This design was run with a modified .lib file in place of the original IHP SG13G2 PDK's. Gate delays, capacitances and power were changed (see the excerpt below), so these are not the results of the original IHP SG13G2. The PDK's .lef, .gds and wire RC files are unchanged.

[src/rtl/mul_sequencer_pkg.sv]
// Shared pipeline definitions for the multiply sequencer: FSM state encoding
// and the register-address width used by hazard/forwarding consumers.
package mul_sequencer_pkg;

  localparam int REG_W = 5;

  typedef enum logic [1:0] {
    IDLE = 2'b00,
    BUSY = 2'b01,
    DONE = 2'b10
  } state_t;

endpackage

[src/rtl/mul_settle_counter.sv]
// Loadable down-counter timing the multiplier settle window; tc flags the
// last BUSY cycle (count == 1).
module mul_settle_counter
  import mul_sequencer_pkg::*;
#(
  parameter int CNT_W = 4
) (
  input  logic             clk,
  input  logic             reset,
  input  logic             load,
  input  logic [CNT_W-1:0] load_val,
  input  logic             dec,
  output logic             tc
);

  logic [CNT_W-1:0] count;

  // Saturate at zero so the count never wraps.
  always_ff @(posedge clk or posedge reset) begin
    if (reset) begin
      count <= '0;
    end else if (load) begin
      count <= load_val;
    end else if (dec && (count != '0)) begin
      count <= count - CNT_W'(1);
    end
  end

  assign tc = (count == CNT_W'(1));

endmodule

[src/rtl/mul_sequencer.sv]
// Execute-stage multiply sequencer: latches operands, stalls the front end for
// the multiplier settle time, then selects the product into EX/MEM.
module mul_sequencer
  import mul_sequencer_pkg::*;
#(
  parameter int MUL_LATENCY = 4,
  parameter int CNT_W       = 4
) (
  input  logic             clk,
  input  logic             reset,
  input  logic             ex_valid,
  input  logic             ex_mul,
  input  logic [REG_W-1:0] ex_destReg,
  input  logic             kill,
  output logic             op_load,
  output logic             stall,
  output logic             ex_bubble,
  output logic             res_sel,
  output logic             busy,
  output logic [REG_W-1:0] pend_dest,
  output logic             pend_valid
);

  localparam logic [CNT_W-1:0] LOAD_VAL = CNT_W'(MUL_LATENCY - 1);
  localparam bit               SINGLE   = (MUL_LATENCY == 1);

  state_t state;
  state_t state_next;
  logic   start;
  logic   cnt_load;
  logic   cnt_dec;
  logic   cnt_tc;
  logic   pend_set;
  logic   pend_clr;

  // Gating with reset keeps every output at 0 while reset is held.
  assign start = ex_valid & ex_mul & ~kill & ~reset;

  mul_settle_counter #(
    .CNT_W (CNT_W)
  ) u_settle (
    .clk      (clk),
    .reset    (reset),
    .load     (cnt_load),
    .load_val (LOAD_VAL),
    .dec      (cnt_dec),
    .tc       (cnt_tc)
  );

  always_ff @(posedge clk or posedge reset) begin
    if (reset) begin
      state <= IDLE;
    end else begin
      state <= state_next;
    end
  end

  always_comb begin
    state_next = state;
    op_load    = 1'b0;
    stall      = 1'b0;
    ex_bubble  = 1'b0;
    res_sel    = 1'b0;
    busy       = 1'b0;
    cnt_load   = 1'b0;
    cnt_dec    = 1'b0;
    pend_set   = 1'b0;
    pend_clr   = 1'b0;
    unique case (state)
      IDLE: begin
        if (start) begin
          op_load    = 1'b1;
          stall      = 1'b1;
          ex_bubble  = 1'b1;
          busy       = 1'b1;
          pend_set   = 1'b1;
          cnt_load   = ~SINGLE;
          state_next = SINGLE ? DONE : BUSY;
        end
      end
      BUSY: begin
        busy      = 1'b1;
        ex_bubble = 1'b1;
        if (kill) begin
          pend_clr   = 1'b1;
          state_next = IDLE;
        end else begin
          stall   = 1'b1;
          cnt_dec = 1'b1;
          if (cnt_tc) begin
            state_next = DONE;
          end
        end
      end
      DONE: begin
        busy       = 1'b1;
        pend_clr   = 1'b1;
        state_next = IDLE;
        // A flush here drops the product and bubbles EX/MEM instead.
        if (kill) begin
          ex_bubble = 1'b1;
        end else begin
          res_sel = 1'b1;
        end
      end
      default: begin
        state_next = IDLE;
      end
    endcase
  end

  always_ff @(posedge clk or posedge reset) begin
    if (reset) begin
      pend_dest  <= '0;
      pend_valid <= 1'b0;
    end else if (pend_set) begin
      pend_dest  <= ex_destReg;
      pend_valid <= 1'b1;
    end else if (pend_clr) begin
      pend_valid <= 1'b0;
    end
  end

endmodule
[config.mk]
export PLATFORM = ihp-sg13g2
export DESIGN_NAME = mul_sequencer
export DESIGN_NICKNAME = d
export VERILOG_FILES = /design/src/rtl/mul_sequencer_pkg.sv /design/src/rtl/mul_settle_counter.sv /design/src/rtl/mul_sequencer.sv
export SDC_FILE = /design/constraint.sdc
export NUM_CORES = 1
export LEC_CHECK = 0
export BUFFER_PORTS_ARGS = -buffer_cell sg13g2_buf_2
export CORE_AREA = 20 20 83 86
export CTS_BUF_LIST = sg13g2_buf_8
export DETAILED_ROUTE_END_ITERATION = 10
export DIE_AREA = 0 0 103 106
export LIB_FILES = /design/modified/sg13g2_stdcell_typ_1p20V_25C.lib
export PLACE_DENSITY = 0.5
export SYNTH_ARGS = -nofsm -noshare
export SYNTH_HDL_FRONTEND = slang
export SYNTH_SLANG_ARGS = --single-unit
[constraint.sdc]
create_clock -name clk -period 1.5 [get_ports clk]
set_input_delay 0.15 -clock clk [delete_from_list [all_inputs] [get_ports clk]]
set_output_delay 0.15 -clock clk [all_outputs]
set_load 0.05 [all_outputs]
[ihp-sg13g2_excerpts/config.mk]
# Some lines of ihp-sg13g2/config.mk
# A value set with ?= is a default, which the design's own settings replace.
export DONT_USE_CELLS += \
sg13g2_lgcp_1 \
sg13g2_sighold \
sg13g2_slgcp_1 \
sg13g2_dfrbp_2
export CORE_MARGIN ?= 17.5
export PLACE_DENSITY ?= 0.65
export MIN_ROUTING_LAYER    ?= Metal2
export MAX_ROUTING_LAYER    ?= Metal5
[ihp-sg13g2_excerpts/tech.lef]
# Some lines of ihp-sg13g2/lef/sg13g2_tech.lef
LAYER Metal1
  TYPE ROUTING ;
  DIRECTION HORIZONTAL ;
  PITCH 0.42 ;
  WIDTH 0.16 ;
END Metal1
LAYER Metal2
  TYPE ROUTING ;
  DIRECTION VERTICAL ;
  PITCH 0.48 ;
  WIDTH 0.20 ;
END Metal2
LAYER Metal3
  TYPE ROUTING ;
  DIRECTION HORIZONTAL ;
  PITCH 0.42 ;
  WIDTH 0.20 ;
END Metal3
LAYER Metal4
  TYPE ROUTING ;
  DIRECTION VERTICAL ;
  PITCH 0.48 ;
  WIDTH 0.20 ;
END Metal4
LAYER Metal5
  TYPE ROUTING ;
  DIRECTION HORIZONTAL ;
  PITCH 0.42 ;
  WIDTH 0.20 ;
END Metal5
# Some lines of ihp-sg13g2/lef/sg13g2_stdcell.lef
SITE CoreSite
  CLASS CORE ;
  SIZE 0.48 BY 3.78 ;
END CoreSite
[ihp-sg13g2_excerpts/setRC.tcl]
# Some lines of ihp-sg13g2/setRC.tcl
# Resistance in kohm and capacitance in pF, per um of wire. Final timing uses extracted values instead.
set_layer_rc -layer Metal2 -resistance 2.53519E-03 -capacitance 1.69121E-04
set_layer_rc -layer Metal3 -resistance 1.54329E-03 -capacitance 1.82832E-04
set_layer_rc -layer Metal4 -resistance 6.31424E-04 -capacitance 1.66454E-04
set_layer_rc -layer Metal5 -resistance 6.84051E-04 -capacitance 8.57431E-05
set_wire_rc -signal -resistance 2.07259E-03 -capacitance 1.73072E-04
set_wire_rc -clock -resistance 2.48603E-03 -capacitance 1.44812E-04
[ihp-sg13g2_excerpts/modified/cells.lib]
/* Modified .lib (not the original IHP SG13G2 values) */
/* Excerpt of the modified library that the flow read. Cells: for some kinds of gate, the type with
   the most instances after synthesis of run 1. Some cells of the worst setup path after synthesis
   of run 1 are included. Delay tables are given for some arcs of that path, cut to the rows and
   columns near its slews and loads. The other tables are samples, cut to their first index points.
   Other cells, attributes and tables are omitted. */
/* /design/modified/sg13g2_stdcell_typ_1p20V_25C.lib (modified) */
library (sg13g2_stdcell_typ_1p20V_25C) {
  delay_model : table_lookup;
  capacitive_load_unit (1,pf);
  leakage_power_unit : "1pW";
  time_unit : "1ns";
  voltage_unit : "1V";
  input_threshold_pct_fall : 50;
  input_threshold_pct_rise : 50;
  nom_voltage : 1.2;
  output_threshold_pct_fall : 50;
  output_threshold_pct_rise : 50;
  slew_lower_threshold_pct_fall : 20;
  slew_lower_threshold_pct_rise : 20;
  slew_upper_threshold_pct_fall : 80;
  slew_upper_threshold_pct_rise : 80;
  power_lut_template (POWER_7x7ds1) {
    variable_1 : input_transition_time;
    variable_2 : total_output_net_capacitance;
  }
  lu_table_template (TIMING_DELAY_7x7ds1) {
    variable_1 : input_net_transition;
    variable_2 : total_output_net_capacitance;
  }
  power_lut_template (passive_POWER_7x1ds1) {
    variable_1 : input_transition_time;
  }
  cell (sg13g2_a21oi_1) {
    area : 9.072;
    cell_leakage_power : 130.504;
    pin (Y) {
      direction : "output";
      function : "!((A1*A2)+B1)";
      timing () {
        related_pin : "A1";
        timing_sense : negative_unate;
        timing_type : combinational;
        cell_rise (TIMING_DELAY_7x7ds1) {
          index_1 ("0.0186, 0.0966");
          index_2 ("0.001, 0.0234, 0.039");
          values ( \
            "0.0290843, 0.110796, 0.166616", \
            "0.0450416, 0.13092, 0.187004" \
          );
        }
      }
    }
    pin (A1) {
      direction : "input";
      capacitance : 0.00280295;
    }
    pin (A2) {
      direction : "input";
      capacitance : 0.00283603;
    }
    pin (B1) {
      direction : "input";
      capacitance : 0.00267681;
    }
  }
  cell (sg13g2_and2_1) {
    area : 9.072;
    cell_leakage_power : 138.986;
    pin (X) {
      direction : "output";
      function : "(A*B)";
      timing () {
        related_pin : "A";
        timing_sense : positive_unate;
        timing_type : combinational;
        cell_rise (TIMING_DELAY_7x7ds1) {
          index_1 ("0.0186, 0.0966");
          index_2 ("0.001, 0.0234");
          values ( \
            "0.0550269, 0.112118", \
            "0.0817444, 0.139643" \
          );
        }
      }
    }
    pin (A) {
      direction : "input";
      capacitance : 0.00261884;
    }
    pin (B) {
      direction : "input";
      capacitance : 0.0026122;
    }
  }
  cell (sg13g2_buf_4) {
    area : 14.5152;
    cell_leakage_power : 620.731;
    pin (X) {
      direction : "output";
      function : "A";
      timing () {
        related_pin : "A";
        timing_sense : positive_unate;
        timing_type : combinational;
        cell_rise (TIMING_DELAY_7x7ds1) {
          index_1 ("0.0186, 0.0966, 0.174");
          index_2 ("0.001, 0.0936, 0.156");
          values ( \
            "0.0460608, 0.0952068, 0.123821", \
            "0.0731653, 0.12308, 0.151546", \
            "0.0923449, 0.143867, 0.172223" \
          );
        }
      }
    }
    pin (A) {
      direction : "input";
      capacitance : 0.00418343;
    }
  }
  cell (sg13g2_dfrbpq_1) {
    area : 48.9888;
    cell_leakage_power : 801.51;
    pin (Q) {
      direction : "output";
      function : "IQ";
      timing () {
        related_pin : "CLK";
        timing_sense : non_unate;
        timing_type : rising_edge;
        cell_fall (TIMING_DELAY_7x7ds1) {
          index_1 ("0.0186, 0.0966");
          index_2 ("0.001, 0.0234, 0.039");
          values ( \
            "0.163542, 0.221665, 0.258355", \
            "0.203408, 0.261664, 0.298499" \
          );
        }
      }
    }
    pin (CLK) {
      direction : "input";
      capacitance : 0.00285277;
      internal_power () {
        rise_power (passive_POWER_7x1ds1) {
          index_1 ("0.0186, 0.0966, 0.174");
          values ( \
            "0.00662808, 0.0063963, 0.00641214" \
          );
        }
      }
    }
    pin (D) {
      direction : "input";
      capacitance : 0.00146221;
    }
    pin (RESET_B) {
      direction : "input";
      capacitance : 0.00523926;
    }
    ff (IQ,IQN) {
      clear : "RESET_B'";
      clocked_on : "CLK";
      next_state : "D";
    }
  }
  cell (sg13g2_inv_1) {
    area : 5.4432;
    cell_leakage_power : 71.1936;
    pin (Y) {
      direction : "output";
      function : "!(A)";
      timing () {
        related_pin : "A";
        timing_sense : negative_unate;
        timing_type : combinational;
        cell_rise (TIMING_DELAY_7x7ds1) {
          index_1 ("0.0186, 0.0966");
          index_2 ("0.039, 0.0648");
          values ( \
            "0.133262, 0.207496", \
            "0.179236, 0.253709" \
          );
        }
      }
    }
    pin (A) {
      direction : "input";
      capacitance : 0.00401443;
    }
  }
  cell (sg13g2_mux2_1) {
    area : 18.144;
    cell_leakage_power : 327.631;
    pin (X) {
      direction : "output";
      function : "(!S*A0)+(S*A1)";
      timing () {
        related_pin : "A0";
        timing_sense : positive_unate;
        timing_type : combinational;
        cell_rise (TIMING_DELAY_7x7ds1) {
          index_1 ("0.0186, 0.0966");
          index_2 ("0.001, 0.0234, 0.039");
          values ( \
            "0.074652, 0.141382, 0.183326", \
            "0.108209, 0.175254, 0.217289" \
          );
        }
      }
      internal_power () {
        related_pin : "S";
        rise_power (POWER_7x7ds1) {
          index_1 ("0.0186, 0.0966, 0.174");
          index_2 ("0.001, 0.0234, 0.039");
          values ( \
            "0.00680758, 0.00709303, 0.00711365", \
            "0.00673907, 0.00701005, 0.00705385", \
            "0.00671567, 0.00693355, 0.00697975" \
          );
        }
      }
    }
    pin (A0) {
      direction : "input";
      capacitance : 0.00400399;
    }
    pin (A1) {
      direction : "input";
      capacitance : 0.00415384;
    }
    pin (S) {
      direction : "input";
      capacitance : 0.00727245;
    }
  }
  cell (sg13g2_nand2b_1) {
    area : 9.072;
    cell_leakage_power : 122.187;
    pin (Y) {
      direction : "output";
      function : "!(!A_N*B)";
    }
    pin (A_N) {
      direction : "input";
      capacitance : 0.00266819;
    }
    pin (B) {
      direction : "input";
      capacitance : 0.00360019;
    }
  }
  cell (sg13g2_nand3_1) {
    area : 9.072;
    pin (Y) {
      direction : "output";
      function : "!(A*B*C)";
      timing () {
        related_pin : "C";
        timing_sense : negative_unate;
        timing_type : combinational;
        cell_fall (TIMING_DELAY_7x7ds1) {
          index_1 ("0.0186, 0.0966");
          index_2 ("0.001, 0.0234, 0.039");
          values ( \
            "0.0382912, 0.128984, 0.191247", \
            "0.0555382, 0.149921, 0.212518" \
          );
        }
      }
    }
    pin (A) {
      direction : "input";
      capacitance : 0.00342693;
    }
    pin (B) {
      direction : "input";
      capacitance : 0.00358129;
    }
    pin (C) {
      direction : "input";
      capacitance : 0.00354521;
    }
  }
  cell (sg13g2_nor2_2) {
    area : 10.8864;
    cell_leakage_power : 278.646;
    pin (Y) {
      direction : "output";
      function : "!(A+B)";
      timing () {
        related_pin : "B";
        timing_sense : negative_unate;
        timing_type : combinational;
        cell_rise (TIMING_DELAY_7x7ds1) {
          index_1 ("0.0966, 0.174");
          index_2 ("0.001, 0.0234");
          values ( \
            "0.0433313, 0.111923", \
            "0.0522026, 0.135755" \
          );
        }
      }
    }
    pin (A) {
      direction : "input";
      capacitance : 0.00812465;
    }
    pin (B) {
      direction : "input";
      capacitance : 0.00784605;
    }
  }
  cell (sg13g2_o21ai_1) {
    area : 9.072;
    cell_leakage_power : 138.038;
    pin (Y) {
      direction : "output";
      function : "!((A1+A2)*B1)";
      timing () {
        related_pin : "A1";
        timing_sense : negative_unate;
        timing_type : combinational;
        cell_rise (TIMING_DELAY_7x7ds1) {
          index_1 ("0.0186, 0.0966");
          index_2 ("0.001, 0.0234");
          values ( \
            "0.0447838, 0.14983", \
            "0.0638834, 0.171541" \
          );
        }
      }
      internal_power () {
        related_pin : "B1";
        rise_power (POWER_7x7ds1) {
          index_1 ("0.0186, 0.0966");
          index_2 ("0.001, 0.0234");
          values ( \
            "0.00100116, 0.00130476", \
            "0.000910496, 0.00116523" \
          );
        }
      }
    }
    pin (A1) {
      direction : "input";
      capacitance : 0.00414701;
    }
    pin (A2) {
      direction : "input";
      capacitance : 0.00410894;
    }
    pin (B1) {
      direction : "input";
      capacitance : 0.00394784;
    }
  }
  cell (sg13g2_or2_1) {
    area : 9.072;
    cell_leakage_power : 142.47;
    pin (X) {
      direction : "output";
      function : "(A+B)";
      timing () {
        related_pin : "A";
        timing_sense : positive_unate;
        timing_type : combinational;
        cell_rise (TIMING_DELAY_7x7ds1) {
          index_1 ("0.0186, 0.0966, 0.174");
          index_2 ("0.001, 0.0234, 0.039");
          values ( \
            "0.047348, 0.102766, 0.13925", \
            "0.0785655, 0.134424, 0.170952", \
            "0.0986975, 0.155286, 0.19178" \
          );
        }
      }
    }
    pin (A) {
      direction : "input";
      capacitance : 0.00286375;
    }
    pin (B) {
      direction : "input";
      capacitance : 0.00266466;
    }
  }
}
(results with the modified .lib)
-- The excerpt's cells in the synthesized netlist of run 1
- cells by type (cell type ; number ; total area (µm²)):
    dfrbpq_1 ; 12 ; 587.9
    mux2_1 ; 5 ; 90.7
    o21ai_1 ; 5 ; 45.4
    a21oi_1 ; 4 ; 36.3
    and2_1 ; 4 ; 36.3
    inv_1 ; 4 ; 21.8
    nand2b_1 ; 3 ; 27.2
    nand3_1 ; 3 ; 27.2
    nor2_2 ; 2 ; 21.8
    or2_1 ; 2 ; 18.1
    buf_4 ; 1 ; 14.5
    types not in the excerpt (9) ; 15 ; 148.8
    total ; 60 ; 1075.9

-- Cell delays on the worst setup path before layout of run 1
No wires, ideal clock.
- path kind: flip-flop to flip-flop
- clock arrival at the launching flip-flop: 0.0000 ns
- arc by arc (cell type ; arc ; transitions ; slew at the input (ns) ; fanout ; output load (pF) ; arc delay (ns) ; output arrival (ns)):
    dfrbpq_1 ; CLK to Q ; rise to fall ; 0.0000 ; 7 ; 0.0315 ; 0.2311 ; 0.2311
    nor2_2 ; B to Y ; fall to rise ; 0.1088 ; 2 ; 0.0066 ; 0.0624 ; 0.2934
    nand3_1 ; C to Y ; rise to fall ; 0.0510 ; 2 ; 0.0080 ; 0.0741 ; 0.3675
    inv_1 ; A to Y ; fall to rise ; 0.0618 ; 3 ; 0.0584 ; 0.2145 ; 0.5820
    nor4_1 ; A to Y ; rise to fall ; 0.2520 ; 1 ; 0.0015 ; 0.0860 ; 0.6680
- arrival: 0.6680 ns
- required time: 1.3611 ns
- setup slack: 0.6931 ns

(results with the modified .lib)
==> results of run 1 <==
## cell families (layout without fill, tap and decap cells)
kind of cell,after synthesis,count (layout),synth area share
compound gates,9,9,0.0759
simple gates,29,29,0.260
mux,5,5,0.0843
flops,12,12,0.546
buf+inv,5,29,0.0337
## area by class of cell
| cell class | instances | area share |
|---|---|---|
| inverter | 4 | 0.0164 |
| sequential | 12 | 0.443 |
| timing repair buffer | 22 | 0.148 |
| clock buffer | 3 | 0.0533 |
| multi-input combinational | 43 | 0.340 |
## critical path, stage by stage (launching register included)
cell             delay, ns
sg13g2_dfrbpq_1       0.25
sg13g2_nor2_2         0.07
sg13g2_nand3_1        0.15
sg13g2_buf_1          0.14
sg13g2_nand2_1        0.04
sg13g2_buf_2          0.09
## Yosys cell counts (2+ instances only)
library cell      n
sg13g2_nor2_1     2
sg13g2_inv_1      4
sg13g2_dfrbpq_1  12
sg13g2_and2_1     4
sg13g2_nor4_1     2
sg13g2_mux2_1     5
sg13g2_nand3_1    3
sg13g2_nand3b_1   2
sg13g2_nand2_1    3
sg13g2_nand2b_1   3
sg13g2_o21ai_1    5
sg13g2_nor3_1     2
sg13g2_a21oi_1    4
sg13g2_or2_1      2
sg13g2_nor2_2     2
## routing by layer
| metal | vias up | share of wire | global-route usage |
|---|---|---|---|
| Metal5 | - | 0 | 0 |
| Metal4 | 0 | 0.0039 | 0 |
| Metal3 | 8 | 0.36 | 0.0359 |
| Metal2 | 206 | 0.64 | 0.0809 |
| Metal1 | 266 | - | - |
## worst paths after layout
kind | start | end | slack (ns) | cells after the start
hold / removal | ex_destReg[2] | pend_dest[2] | 0.24 | 2
min in group asynchronous | reset | state[1] | 0.37 | 2
hold reg to reg | pend_valid | pend_valid | 0.28 | 2
setup reg to reg | state[1] | pend_dest[4] | 0.61 | 4
setup / recovery | state[1] | stall | 0.52 | 5
max in group asynchronous | reset | pend_dest[3] | 0.94 | 3
## where the power goes
group          switching (mW)  internal (mW)
Sequential             0.0307          0.310
Combinational           0.140         0.0560
Clock                  0.0734          0.114
Total                   0.244          0.479
## registers in the layout, indices dropped and copies added, names as in the netlist
register        count
state               2
pend_valid          1
pend_dest           5
u_settle.count      4
## stage by stage
stage | hold slack (ns) | instances
6_report | 0.241 | 84
5_1_grt | 0.239 | 84
4_1_cts | 0.238 | 84
3_5_place_dp | 0.279 | 81
3_3_place_gp | 0.275 | 81
2_1_floorplan | 0.265 | 60
==> impl_results.html, run 1 <==
<table>
<tr><th>Metric</th><th>Value</th></tr>
<tr><th colspan="2">Placed design</th></tr>
<tr><td>Routability congestion estimate from global placement</td><td>between 0.4 and 0.5</td></tr>
<tr><td>Worst setup timing slack at the placement stage</td><td>between 0.6 and 0.7 ns</td></tr>
<tr><td>Buffers on Ports</td><td>20</td></tr>
<tr><td>HPWL after detailed placement</td><td>approximately 1700 um</td></tr>
<tr><td>DP Area</td><td>around 1300 um^2</td></tr>
<tr><th colspan="2">Clock network</th></tr>
<tr><td>Number of H-tree branching levels</td><td>1</td></tr>
<tr><td>CTS tree</td><td>built</td></tr>
<tr><td># resized after CTS</td><td>0</td></tr>
<tr><td>Post-CTS setup buffers</td><td>0</td></tr>
<tr><td>Clock transition at path regs</td><td>0.02 ns</td></tr>
<tr><td>CTS Buf Count</td><td>3</td></tr>
<tr><td>Clk Tree Root Cell</td><td>sg13g2_buf_8</td></tr>
<tr><td>Clock sink total</td><td>12</td></tr>
<tr><td>Longest Clk Path Bufs</td><td>2</td></tr>
<tr><td>Clock latency of the later-clocked register in the worst-skew pair</td><td>0.08 ns</td></tr>
<tr><td>Hold_buf cts</td><td>0</td></tr>
<tr><th colspan="2">Final layout</th></tr>
<tr><td>Share of final-layout standard cells stronger than drive strength 1</td><td>0.310</td></tr>
<tr><td>Footprint of the flip-flops and latches</td><td>about 590 um^2</td></tr>
<tr><td>Area growth from synthesis to layout</td><td>23.4%</td></tr>
<tr><td>Area of the multi-input gates</td><td>452 um^2</td></tr>
<tr><td>Total number of nets in the final design</td><td>96</td></tr>
<tr><td>Most common library cell in the layout ignoring fill and taps</td><td>sg13g2_buf_2</td></tr>
<tr><td>Area of all placed cells without fillers</td><td>about 1300 um^2</td></tr>
<tr><td>Number of diodes</td><td>0</td></tr>
<tr><td>Commonest cells after routing, fill and taps aside</td><td>sg13g2_buf_2, sg13g2_dfrbpq_1, sg13g2_mux2_1, sg13g2_o21ai_1</td></tr>
<tr><td>Filler Cell Count</td><td>~250</td></tr>
<tr><td>Core utilization of the finished layout</td><td>0.352</td></tr>
<tr><th colspan="2">Logic synthesis</th></tr>
<tr><td>Synth Area per Inst</td><td>17.9 um^2</td></tr>
<tr><td>Post-synth top area cell</td><td>sg13g2_dfrbpq_1</td></tr>
<tr><td>Nets in the synthesized netlist</td><td>70</td></tr>
<tr><td>Count of different cell masters after synthesis</td><td>20</td></tr>
<tr><td>Number of register bits inferred by synthesis</td><td>12</td></tr>
<tr><td>Total standard cell area after synthesis</td><td>approximately 1100 um^2</td></tr>
<tr><td>Sequential-to-total area share from yosys stat</td><td>0.546</td></tr>
<tr><td>Post-synthesis instance total</td><td>60</td></tr>
<tr><td>Warnings, synthesis</td><td>1</td></tr>
<tr><td>Biggest area contributors in the synthesized netlist</td><td>sg13g2_dfrbpq_1, sg13g2_mux2_1, sg13g2_o21ai_1</td></tr>
<tr><td>Most instantiated flip-flop cell in the synthesis netlist</td><td>sg13g2_dfrbpq_1</td></tr>
<tr><td>Fraction of post-synthesis cell area in the top cell type by area</td><td>0.546</td></tr>
<tr><th colspan="2">Detailed routing</th></tr>
<tr><td>Routed length on Metal3</td><td>733 um</td></tr>
<tr><td>Number of DRC violations after detailed-routing iteration 0</td><td>between 50 and 60</td></tr>
<tr><td>Drt pass-1 iters</td><td>2</td></tr>
<tr><td>Routed length on Metal2</td><td>approximately 1300 um</td></tr>
<tr><td>Count of nets left with antenna violations after detail routing</td><td>0</td></tr>
<tr><td>Post-route DRC violation count</td><td>0</td></tr>
<tr><td>Via count</td><td>480</td></tr>
<tr><td>Final wirelength</td><td>between 2000 and 2500 um</td></tr>
<tr><td>Metal4 layer wire length in the routed design</td><td>roughly 8 um</td></tr>
<tr><td>Average vias per placed instance</td><td>approximately 5.7</td></tr>
<tr><td>Average wire length per cell after detail routing</td><td>around 24 um</td></tr>
<tr><th colspan="2">Global routing</th></tr>
<tr><td>First-pass GRT wire length</td><td>approximately 3300 um</td></tr>
<tr><td>Initial antenna violation count</td><td>0</td></tr>
<tr><td>Overall global routing resource usage</td><td>0.0275</td></tr>
<tr><td>Vias in the first global route</td><td>around 530</td></tr>
<tr><td>Remaining Overflow, GRT</td><td>0</td></tr>
<tr><td>Maximum number of pins on one net before global-route repair</td><td>9</td></tr>
<tr><th colspan="2">Floorplanning</th></tr>
<tr><td>Width of the die</td><td>slightly above 100 um</td></tr>
<tr><td>Number of tap cells added at floorplan</td><td>0</td></tr>
<tr><td>Initial core utilization</td><td>0.285</td></tr>
<tr><td>DIE HEIGHT</td><td>106 um</td></tr>
<tr><td>Die area</td><td>~11000 um^2</td></tr>
<tr><td>Standard cell core area</td><td>around 3800 um^2</td></tr>
<tr><td>Row Count</td><td>16</td></tr>
<tr><td>Top-Level Pins</td><td>21</td></tr>
<tr><th colspan="2">Critical path</th></tr>
<tr><td>CP endpoint kind</td><td>primary output</td></tr>
<tr><td>Required arrival time at the worst endpoint</td><td>approximately 1.4 ns</td></tr>
<tr><td>CP Launch Type</td><td>flip-flop</td></tr>
<tr><td>Setup Crit Path Kind</td><td>flip-flop to primary output</td></tr>
<tr><td>Endpoint arrival time on the critical path</td><td>0.83 ns</td></tr>
<tr><td>Maximum net fanout on the critical path</td><td>7</td></tr>
<tr><th colspan="2">Pwr</th></tr>
<tr><td>Pwr per Cell Area</td><td>about 540 nW/um^2</td></tr>
<tr><td>IR drop worst, VDD</td><td>roughly 0.0031 V</td></tr>
<tr><td>Post-layout power</td><td>between 0.7 and 0.8 mW</td></tr>
<tr><td>Static leakage</td><td>approximately 240 nW</td></tr>
<tr><th colspan="2">Timing</th></tr>
<tr><td>Setup repair after global routing missed its margin</td><td>false</td></tr>
<tr><td>Transition time at the pin with the least slew margin</td><td>roughly 0.17 ns</td></tr>
<tr><td>Final critical delay including setup and external delays</td><td>slightly below 1 ns</td></tr>
<tr><td>Pins over their fanout limit</td><td>0</td></tr>
<tr><td>Relative max-transition margin</td><td>0.932</td></tr>
<tr><td>Number of endpoints failing setup at the final stage</td><td>0</td></tr>
<tr><td>Final Hold Vio Count</td><td>0</td></tr>
<tr><td>Achievable Freq</td><td>approximately 1000 MHz</td></tr>
<tr><td>Final Max Slew Viols</td><td>0</td></tr>
<tr><td>Post-route clock period utilization</td><td>0.650</td></tr>
<tr><td>Final setup slack of the worst path</td><td>~0.52 ns</td></tr>
<tr><td>Final sum of negative setup slack</td><td>0 ns</td></tr>
<tr><td>Clock Skew</td><td>between 0.0007 and 0.0008 ns</td></tr>
<tr><th colspan="2">Min path</th></tr>
<tr><td>Hold crit path type</td><td>primary input to flip-flop</td></tr>
<tr><th colspan="2">Run</th></tr>
<tr><td>Max Cap Viol</td><td>0</td></tr>
<tr><th colspan="2">Outcome</th></tr>
<tr><td>Result of the run</td><td>completed</td></tr>
</table>
(Power assumes the default switching activity.)
==> run 2, diff against run 1 <==
clock period = 0.9 ns   (was 1.5 ns; I/O delays follow)
(results with the modified .lib)
==> impl_results.html, run 2 (synthesis gave the netlist of run 1 again) <==
<table>
<tr><th>Metric</th><th>Value</th></tr>
<tr><th colspan="2">Timing</th></tr>
<tr><td>Final Hold Vio Count</td><td>0</td></tr>
<tr><td>Achievable Freq</td><td>~1200 MHz</td></tr>
<tr><td>Pins over their fanout limit</td><td>0</td></tr>
<tr><td>Relative max-transition margin</td><td>0.934</td></tr>
<tr><td>Clock Skew</td><td>0.00124 ns</td></tr>
<tr><td>Final sum of negative setup slack</td><td>0 ns</td></tr>
<tr><td>Post-route clock period utilization</td><td>0.899</td></tr>
<tr><td>Number of endpoints failing setup at the final stage</td><td>0</td></tr>
<tr><td>Final Max Slew Viols</td><td>0</td></tr>
<tr><td>Setup repair after global routing missed its margin</td><td>false</td></tr>
<tr><td>Final critical delay including setup and external delays</td><td>roughly 0.81 ns</td></tr>
<tr><td>Transition time at the pin with the least slew margin</td><td>0.166 ns</td></tr>
<tr><th colspan="2">Detailed routing</th></tr>
<tr><td>Via count</td><td>between 400 and 500</td></tr>
<tr><td>Number of DRC violations after detailed-routing iteration 0</td><td>27</td></tr>
<tr><td>Average wire length per cell after detail routing</td><td>23.9 um</td></tr>
<tr><td>Post-route DRC violation count</td><td>0</td></tr>
<tr><td>Final wirelength</td><td>slightly above 2000 um</td></tr>
<tr><td>Average vias per placed instance</td><td>about 5.5</td></tr>
<tr><td>Metal4 layer wire length in the routed design</td><td>approximately 15 um</td></tr>
<tr><td>Routed length on Metal3</td><td>roughly 760 um</td></tr>
<tr><td>Routed length on Metal2</td><td>~1300 um</td></tr>
<tr><td>Count of nets left with antenna violations after detail routing</td><td>0</td></tr>
<tr><td>Drt pass-1 iters</td><td>4</td></tr>
<tr><th colspan="2">Global routing</th></tr>
<tr><td>Vias in the first global route</td><td>between 500 and 600</td></tr>
<tr><td>First-pass GRT wire length</td><td>3420 um</td></tr>
<tr><td>Overall global routing resource usage</td><td>0.0291</td></tr>
<tr><td>Maximum number of pins on one net before global-route repair</td><td>9</td></tr>
<tr><td>Remaining Overflow, GRT</td><td>0</td></tr>
<tr><td>Initial antenna violation count</td><td>0</td></tr>
<tr><th colspan="2">Floorplanning</th></tr>
<tr><td>Number of tap cells added at floorplan</td><td>0</td></tr>
<tr><td>Row Count</td><td>16</td></tr>
<tr><td>DIE HEIGHT</td><td>roughly 110 um</td></tr>
<tr><td>Standard cell core area</td><td>3770 um^2</td></tr>
<tr><td>Die area</td><td>between 10000 and 15000 um^2</td></tr>
<tr><td>Width of the die</td><td>approximately 100 um</td></tr>
<tr><td>Top-Level Pins</td><td>21</td></tr>
<tr><td>Initial core utilization</td><td>0.285</td></tr>
<tr><th colspan="2">Clock network</th></tr>
<tr><td>Clk Tree Root Cell</td><td>sg13g2_buf_8</td></tr>
<tr><td>Clock transition at path regs</td><td>0.02 ns</td></tr>
<tr><td>Post-CTS setup buffers</td><td>0</td></tr>
<tr><td>CTS tree</td><td>built</td></tr>
<tr><td>Clock sink total</td><td>12</td></tr>
<tr><td>Hold_buf cts</td><td>0</td></tr>
<tr><td>Longest Clk Path Bufs</td><td>2</td></tr>
<tr><td>CTS Buf Count</td><td>3</td></tr>
<tr><td>Number of H-tree branching levels</td><td>1</td></tr>
<tr><td># resized after CTS</td><td>0</td></tr>
<tr><td>Clock latency of the later-clocked register in the worst-skew pair</td><td>about 0.080 ns</td></tr>
<tr><th colspan="2">Critical path</th></tr>
<tr><td>Crit path capture</td><td>stall</td></tr>
<tr><td>Endpoint arrival time on the critical path</td><td>a little over 0.7 ns</td></tr>
<tr><td>Critical register-to-register path endpoint</td><td>u_settle.count[2]</td></tr>
<tr><td>Source of the worst register-to-register timing path</td><td>state[0]</td></tr>
<tr><td>CP Launch Type</td><td>flip-flop</td></tr>
<tr><td>Required arrival time at the worst endpoint</td><td>a little over 0.8 ns</td></tr>
<tr><td>Worst setup startpoint</td><td>state[0]</td></tr>
<tr><td>Reg-to-reg setup timing slack</td><td>about 0.16 ns</td></tr>
<tr><td>Setup Crit Path Kind</td><td>flip-flop to primary output</td></tr>
<tr><td>CP endpoint kind</td><td>primary output</td></tr>
<tr><td>Cell count of the worst reg-to-reg path</td><td>4</td></tr>
<tr><td>Maximum net fanout on the critical path</td><td>6</td></tr>
<tr><th colspan="2">Pwr</th></tr>
<tr><td>Internal Dissipation</td><td>0.801 mW</td></tr>
<tr><td>Clock network fraction of total power</td><td>0.263</td></tr>
<tr><td>Sw Pwr</td><td>between 0.4 and 0.5 mW</td></tr>
<tr><td>Static leakage</td><td>between 200 and 250 nW</td></tr>
<tr><td>IR drop worst, VDD</td><td>0.00561 V</td></tr>
<tr><td>Switch share</td><td>0.341</td></tr>
<tr><td>Comb pwr share</td><td>0.273</td></tr>
<tr><td>Pwr per Cell Area</td><td>899 nW/um^2</td></tr>
<tr><td>Fraction of power consumed by sequential logic</td><td>0.464</td></tr>
<tr><th colspan="2">Final layout</th></tr>
<tr><td>Number of diodes</td><td>0</td></tr>
<tr><td>Total number of nets in the final design</td><td>99</td></tr>
<tr><td>Filler Cell Count</td><td>about 260</td></tr>
<tr><td>Largest register by flop count</td><td>pend_dest</td></tr>
<tr><td>Share of final-layout standard cells stronger than drive strength 1</td><td>0.322</td></tr>
<tr><td>Commonest cells after routing, fill and taps aside</td><td>sg13g2_buf_2, sg13g2_dfrbpq_1, sg13g2_mux2_1, sg13g2_o21ai_1</td></tr>
<tr><td>Most common library cell in the layout ignoring fill and taps</td><td>sg13g2_buf_2</td></tr>
<tr><td>Number of flip-flops under the largest register name</td><td>5</td></tr>
<tr><td>Largest registers ranked by flip-flop count</td><td>pend_dest (5), u_settle.count (4), state (2)</td></tr>
<tr><td>Core utilization of the finished layout</td><td>0.359</td></tr>
<tr><td>Area growth from synthesis to layout</td><td>25.8%</td></tr>
<tr><th colspan="2">Outcome</th></tr>
<tr><td>Result of the run</td><td>completed</td></tr>
<tr><th colspan="2">Run</th></tr>
<tr><td>Max Cap Viol</td><td>0</td></tr>
<tr><th colspan="2">Placed design</th></tr>
<tr><td>Routability congestion estimate from global placement</td><td>about 0.45</td></tr>
<tr><td>HPWL after detailed placement</td><td>roughly 1700 um</td></tr>
<tr><td>Buffers on Ports</td><td>20</td></tr>
<tr><th colspan="2">Min path</th></tr>
<tr><td>Hold crit path type</td><td>primary input to flip-flop</td></tr>
</table>
[run 2: worst min path at each step]
stage               depth (start not counted)           end  slack [ns]           from
CTS                                         2  pend_dest[1]        0.18  ex_destReg[1]
floorplan                                   2      state[1]        0.20           kill
global route                                2  pend_dest[1]        0.18  ex_destReg[1]
global placement                            2  pend_dest[0]        0.26  ex_destReg[0]
finish                                      2  pend_dest[1]        0.18  ex_destReg[1]
detailed placement                          2  pend_dest[1]        0.26  ex_destReg[1]
[run 2: layout make-up]
| class | instances | area (um^2) | area share |
|---|---|---|---|
| Timing Repair Buffer | 25 | 221 | 0.164 |
| Multi-Input combinational cell | 43 | 452 | 0.334 |
| Clock buffer | 3 | 70.8 | 0.0523 |
| Sequential cell | 12 | 588 | 0.434 |
| Inverter | 4 | 21.8 | 0.0161 |
[run 2: critical path: stages, from the launching register on]
cell and delay, ns:
sg13g2_dfrbpq_1 0.20, sg13g2_buf_1 0.09, sg13g2_nor2b_2 0.14, sg13g2_nand2b_1 0.09, sg13g2_nand2_1 0.04, sg13g2_buf_2 0.09
[run 2: metal layers]
layer	part of all wire	track usage	vias up
Metal5	0	0	-
Metal4	0.0072	0	0
Metal3	0.36	0.0385	4
Metal2	0.63	0.0851	202
Metal1	-	-	272
[run 2: power by group through the flow]
| stage | Combinational (mW) | Clock (mW) | Sequential (mW) |
|---|---|---|---|
| 6_report | 0.332 | 0.320 | 0.564 |
| 5_1_grt | 0.362 | 0.350 | 0.573 |
| 3_3_place_gp | 0.336 | 0 | 0.565 |
| 3_5_place_dp | 0.337 | 0 | 0.567 |
| 4_1_cts | 0.339 | 0.332 | 0.565 |
| 2_1_floorplan | 0.123 | 0 | 0.677 |
[run 2: stage by stage]
| step | instance area, um^2 | setup slack [ns] | total power [mW] | hold WS, ns | instances |
|---|---|---|---|---|---|
| after detailed placement | 1280 | 0.156 | 0.904 | 0.264 | 84 |
| after global routing | 1350 | 0.0284 | 1.28 | 0.178 | 87 |
| final | 1350 | 0.0907 | 1.22 | 0.181 | 87 |
| after CTS | 1350 | 0.0819 | 1.24 | 0.178 | 87 |
| after global placement | 1280 | 0.172 | 0.901 | 0.264 | 84 |
| after floorplan | 1080 | 0.0931 | 0.801 | 0.205 | 60 |
==> run 3, diff against run 2 <==
RECOVER_POWER = 25   (was default)
(results with the modified .lib)
==> impl_results.html, run 3 (synthesis gave the netlist of run 1 again) <==
<table>
<tr><th>Metric</th><th>Value</th></tr>
<tr><th colspan="2">Global routing</th></tr>
<tr><td>Remaining Overflow, GRT</td><td>0</td></tr>
<tr><td>First-pass GRT wire length</td><td>about 3400 um</td></tr>
<tr><td>Initial antenna violation count</td><td>0</td></tr>
<tr><td>Maximum number of pins on one net before global-route repair</td><td>9</td></tr>
<tr><td>Vias in the first global route</td><td>520</td></tr>
<tr><td>Overall global routing resource usage</td><td>0.0291</td></tr>
<tr><th colspan="2">Min path</th></tr>
<tr><td>Count of cells along the worst hold path</td><td>2</td></tr>
<tr><td>Worst min-delay path endpoint</td><td>pend_dest[1]</td></tr>
<tr><td>Hold_sp</td><td>ex_destReg[1]</td></tr>
<tr><td>Hold crit path type</td><td>primary input to flip-flop</td></tr>
<tr><th colspan="2">Clock network</th></tr>
<tr><td>Hold_buf cts</td><td>0</td></tr>
<tr><td>CTS tree</td><td>built</td></tr>
<tr><td>CTS Buf Count</td><td>3</td></tr>
<tr><td>Clock transition at path regs</td><td>0.02 ns</td></tr>
<tr><td>Longest Clk Path Bufs</td><td>2</td></tr>
<tr><td>Clk Tree Root Cell</td><td>sg13g2_buf_8</td></tr>
<tr><td>Post-CTS setup buffers</td><td>0</td></tr>
<tr><td>Clock sink total</td><td>12</td></tr>
<tr><td>Clock latency of the later-clocked register in the worst-skew pair</td><td>0.08 ns</td></tr>
<tr><td># resized after CTS</td><td>0</td></tr>
<tr><td>Number of H-tree branching levels</td><td>1</td></tr>
<tr><th colspan="2">Timing</th></tr>
<tr><td>Final sum of negative setup slack</td><td>0 ns</td></tr>
<tr><td>Number of endpoints failing setup at the final stage</td><td>0</td></tr>
<tr><td>Final Max Slew Viols</td><td>0</td></tr>
<tr><td>Clock Skew</td><td>0.00119 ns</td></tr>
<tr><td>Relative max-transition margin</td><td>0.933</td></tr>
<tr><td>Setup repair after global routing missed its margin</td><td>false</td></tr>
<tr><td>Post-route clock period utilization</td><td>0.899</td></tr>
<tr><td>Final Hold Vio Count</td><td>0</td></tr>
<tr><td>Final critical delay including setup and external delays</td><td>about 0.81 ns</td></tr>
<tr><td>Pins over their fanout limit</td><td>0</td></tr>
<tr><td>Final setup slack of the worst path</td><td>0.0906 ns</td></tr>
<tr><td>Achievable Freq</td><td>between 1000 and 1500 MHz</td></tr>
<tr><td>Transition time at the pin with the least slew margin</td><td>0.167 ns</td></tr>
<tr><th colspan="2">Critical path</th></tr>
<tr><td>CP Launch Type</td><td>flip-flop</td></tr>
<tr><td>Top delay family on crit path</td><td>simple AND/OR/NAND/NOR gates</td></tr>
<tr><td>Maximum net fanout on the critical path</td><td>6</td></tr>
<tr><td>Reg-to-reg setup timing slack</td><td>0.16 ns</td></tr>
<tr><td>Required arrival time at the worst endpoint</td><td>slightly above 0.8 ns</td></tr>
<tr><td>Crit path cell chain</td><td>buf_1 &gt; nor2b_2 &gt; nand2b_1 &gt; nand2_1 &gt; buf_2</td></tr>
<tr><td>Cell at the slowest stage of the critical path</td><td>sg13g2_dfrbpq_1</td></tr>
<tr><td>Source of the worst register-to-register timing path</td><td>state[0]</td></tr>
<tr><td>Critical register-to-register path endpoint</td><td>u_settle.count[2]</td></tr>
<tr><td>Setup Crit Path Kind</td><td>flip-flop to primary output</td></tr>
<tr><td>Crit path buffers/inverters</td><td>2</td></tr>
<tr><td>Endpoint arrival time on the critical path</td><td>about 0.72 ns</td></tr>
<tr><td>CP endpoint kind</td><td>primary output</td></tr>
<tr><td>Highest cell delay on the worst timing path</td><td>about 0.20 ns</td></tr>
<tr><td>Cell count of the worst reg-to-reg path</td><td>4</td></tr>
<tr><th colspan="2">Final layout</th></tr>
<tr><td>Share of final-layout standard cells stronger than drive strength 1</td><td>0.276</td></tr>
<tr><td>Filler Cell Count</td><td>about 260</td></tr>
<tr><td>Area growth from synthesis to layout</td><td>25.1%</td></tr>
<tr><td>Number of flip-flops under the largest register name</td><td>5</td></tr>
<tr><td>Most common library cell in the layout ignoring fill and taps</td><td>sg13g2_buf_2</td></tr>
<tr><td>Largest register by flop count</td><td>pend_dest</td></tr>
<tr><td>Total number of nets in the final design</td><td>just under 100</td></tr>
<tr><td>Largest registers ranked by flip-flop count</td><td>pend_dest (5), u_settle.count (4), state (2)</td></tr>
<tr><td>Commonest cells after routing, fill and taps aside</td><td>sg13g2_buf_2, sg13g2_dfrbpq_1, sg13g2_buf_1</td></tr>
<tr><td>Area of all placed cells without fillers</td><td>around 1300 um^2</td></tr>
<tr><td>Number of diodes</td><td>0</td></tr>
<tr><th colspan="2">Floorplanning</th></tr>
<tr><td>Width of the die</td><td>just over 100 um</td></tr>
<tr><td>Standard cell core area</td><td>3770 um^2</td></tr>
<tr><td>Row Count</td><td>16</td></tr>
<tr><td>DIE HEIGHT</td><td>around 110 um</td></tr>
<tr><td>Die area</td><td>10900 um^2</td></tr>
<tr><td>Number of tap cells added at floorplan</td><td>0</td></tr>
<tr><td>Initial core utilization</td><td>0.285</td></tr>
<tr><td>Top-Level Pins</td><td>21</td></tr>
<tr><th colspan="2">Pwr</th></tr>
<tr><td>IR drop worst, VDD</td><td>between 0.005 and 0.006 V</td></tr>
<tr><td>Pwr per Cell Area</td><td>around 900 nW/um^2</td></tr>
<tr><td>Static leakage</td><td>240 nW</td></tr>
<tr><th colspan="2">Detailed routing</th></tr>
<tr><td>Final wirelength</td><td>between 2000 and 2500 um</td></tr>
<tr><td>Average vias per placed instance</td><td>5.49</td></tr>
<tr><td>Via count</td><td>about 480</td></tr>
<tr><td>Drt pass-1 iters</td><td>4</td></tr>
<tr><td>Post-route DRC violation count</td><td>0</td></tr>
<tr><td>Number of DRC violations after detailed-routing iteration 0</td><td>27</td></tr>
<tr><td>Average wire length per cell after detail routing</td><td>23.8 um</td></tr>
<tr><td>Count of nets left with antenna violations after detail routing</td><td>0</td></tr>
<tr><th colspan="2">Run</th></tr>
<tr><td>Max Cap Viol</td><td>0</td></tr>
<tr><th colspan="2">Placed design</th></tr>
<tr><td>DP Area</td><td>approximately 1300 um^2</td></tr>
<tr><td>HPWL after detailed placement</td><td>roughly 1700 um</td></tr>
<tr><td>Buffers on Ports</td><td>20</td></tr>
<tr><td>Worst setup timing slack at the placement stage</td><td>0.156 ns</td></tr>
<tr><td>Routability congestion estimate from global placement</td><td>roughly 0.45</td></tr>
<tr><th colspan="2">Outcome</th></tr>
<tr><td>Result of the run</td><td>completed</td></tr>
</table>
run 3: cell count changes in the layout (fill, tap and decap cells not counted):
| cell | before | now |
|---|---|---|
| sg13g2_buf_1 | 3 | 7 |
| sg13g2_buf_2 | 22 | 18 |
run 3: per-stage QoR:
step / utilization / cells / hold WS [ns] / power [mW]
6_report: 0.357 / 87 / 0.181 / 1.21
5_1_grt: 0.357 / 87 / 0.178 / 1.28
2_1_floorplan: - / 60 / 0.205 / 0.801
3_3_place_gp: 0.340 / 84 / 0.264 / 0.901
3_5_place_dp: 0.340 / 84 / 0.264 / 0.904
4_1_cts: 0.359 / 87 / 0.178 / 1.24
run 3: worst max-delay path by stage:
stage                  start           endpoint  cells past startpoint
floorplan           state[1]  u_settle.count[2]                      4
global placement    state[0]  u_settle.count[2]                      4
detailed placement  state[0]  u_settle.count[2]                      4
CTS                 state[0]              stall                      5
global route        state[0]              stall                      5
finish              state[0]              stall                      5
run 3: per-layer routing:
metal / share of wire / global-route usage / vias up / wire [um]
Metal5: 0 / 0 / - / 0
Metal4: 0.0073 / 0 / 0 / 15
Metal3: 0.36 / 0.0385 / 4 / 753
Metal2: 0.63 / 0.0851 / 202 / 1300
Metal1: - / - / 272 / -
run 3: layout make-up:
type	count	area, um^2	share of cell area
Multi-Input combinational cell	43	452	0.336
Inverter	4	21.8	0.0162
Sequential cell	12	588	0.437
Timing Repair Buffer	25	214	0.159
Clock buffer	3	70.8	0.0526
run 3: where the power goes:
| group | switching (mW) | total, mW | internal [mW] |
|---|---|---|---|
| Combinational | 0.237 | 0.325 | 0.0883 |
| Clock | 0.131 | 0.321 | 0.189 |
| Sequential | 0.0472 | 0.563 | 0.516 |
| Total | 0.415 | 1.21 | 0.794 |
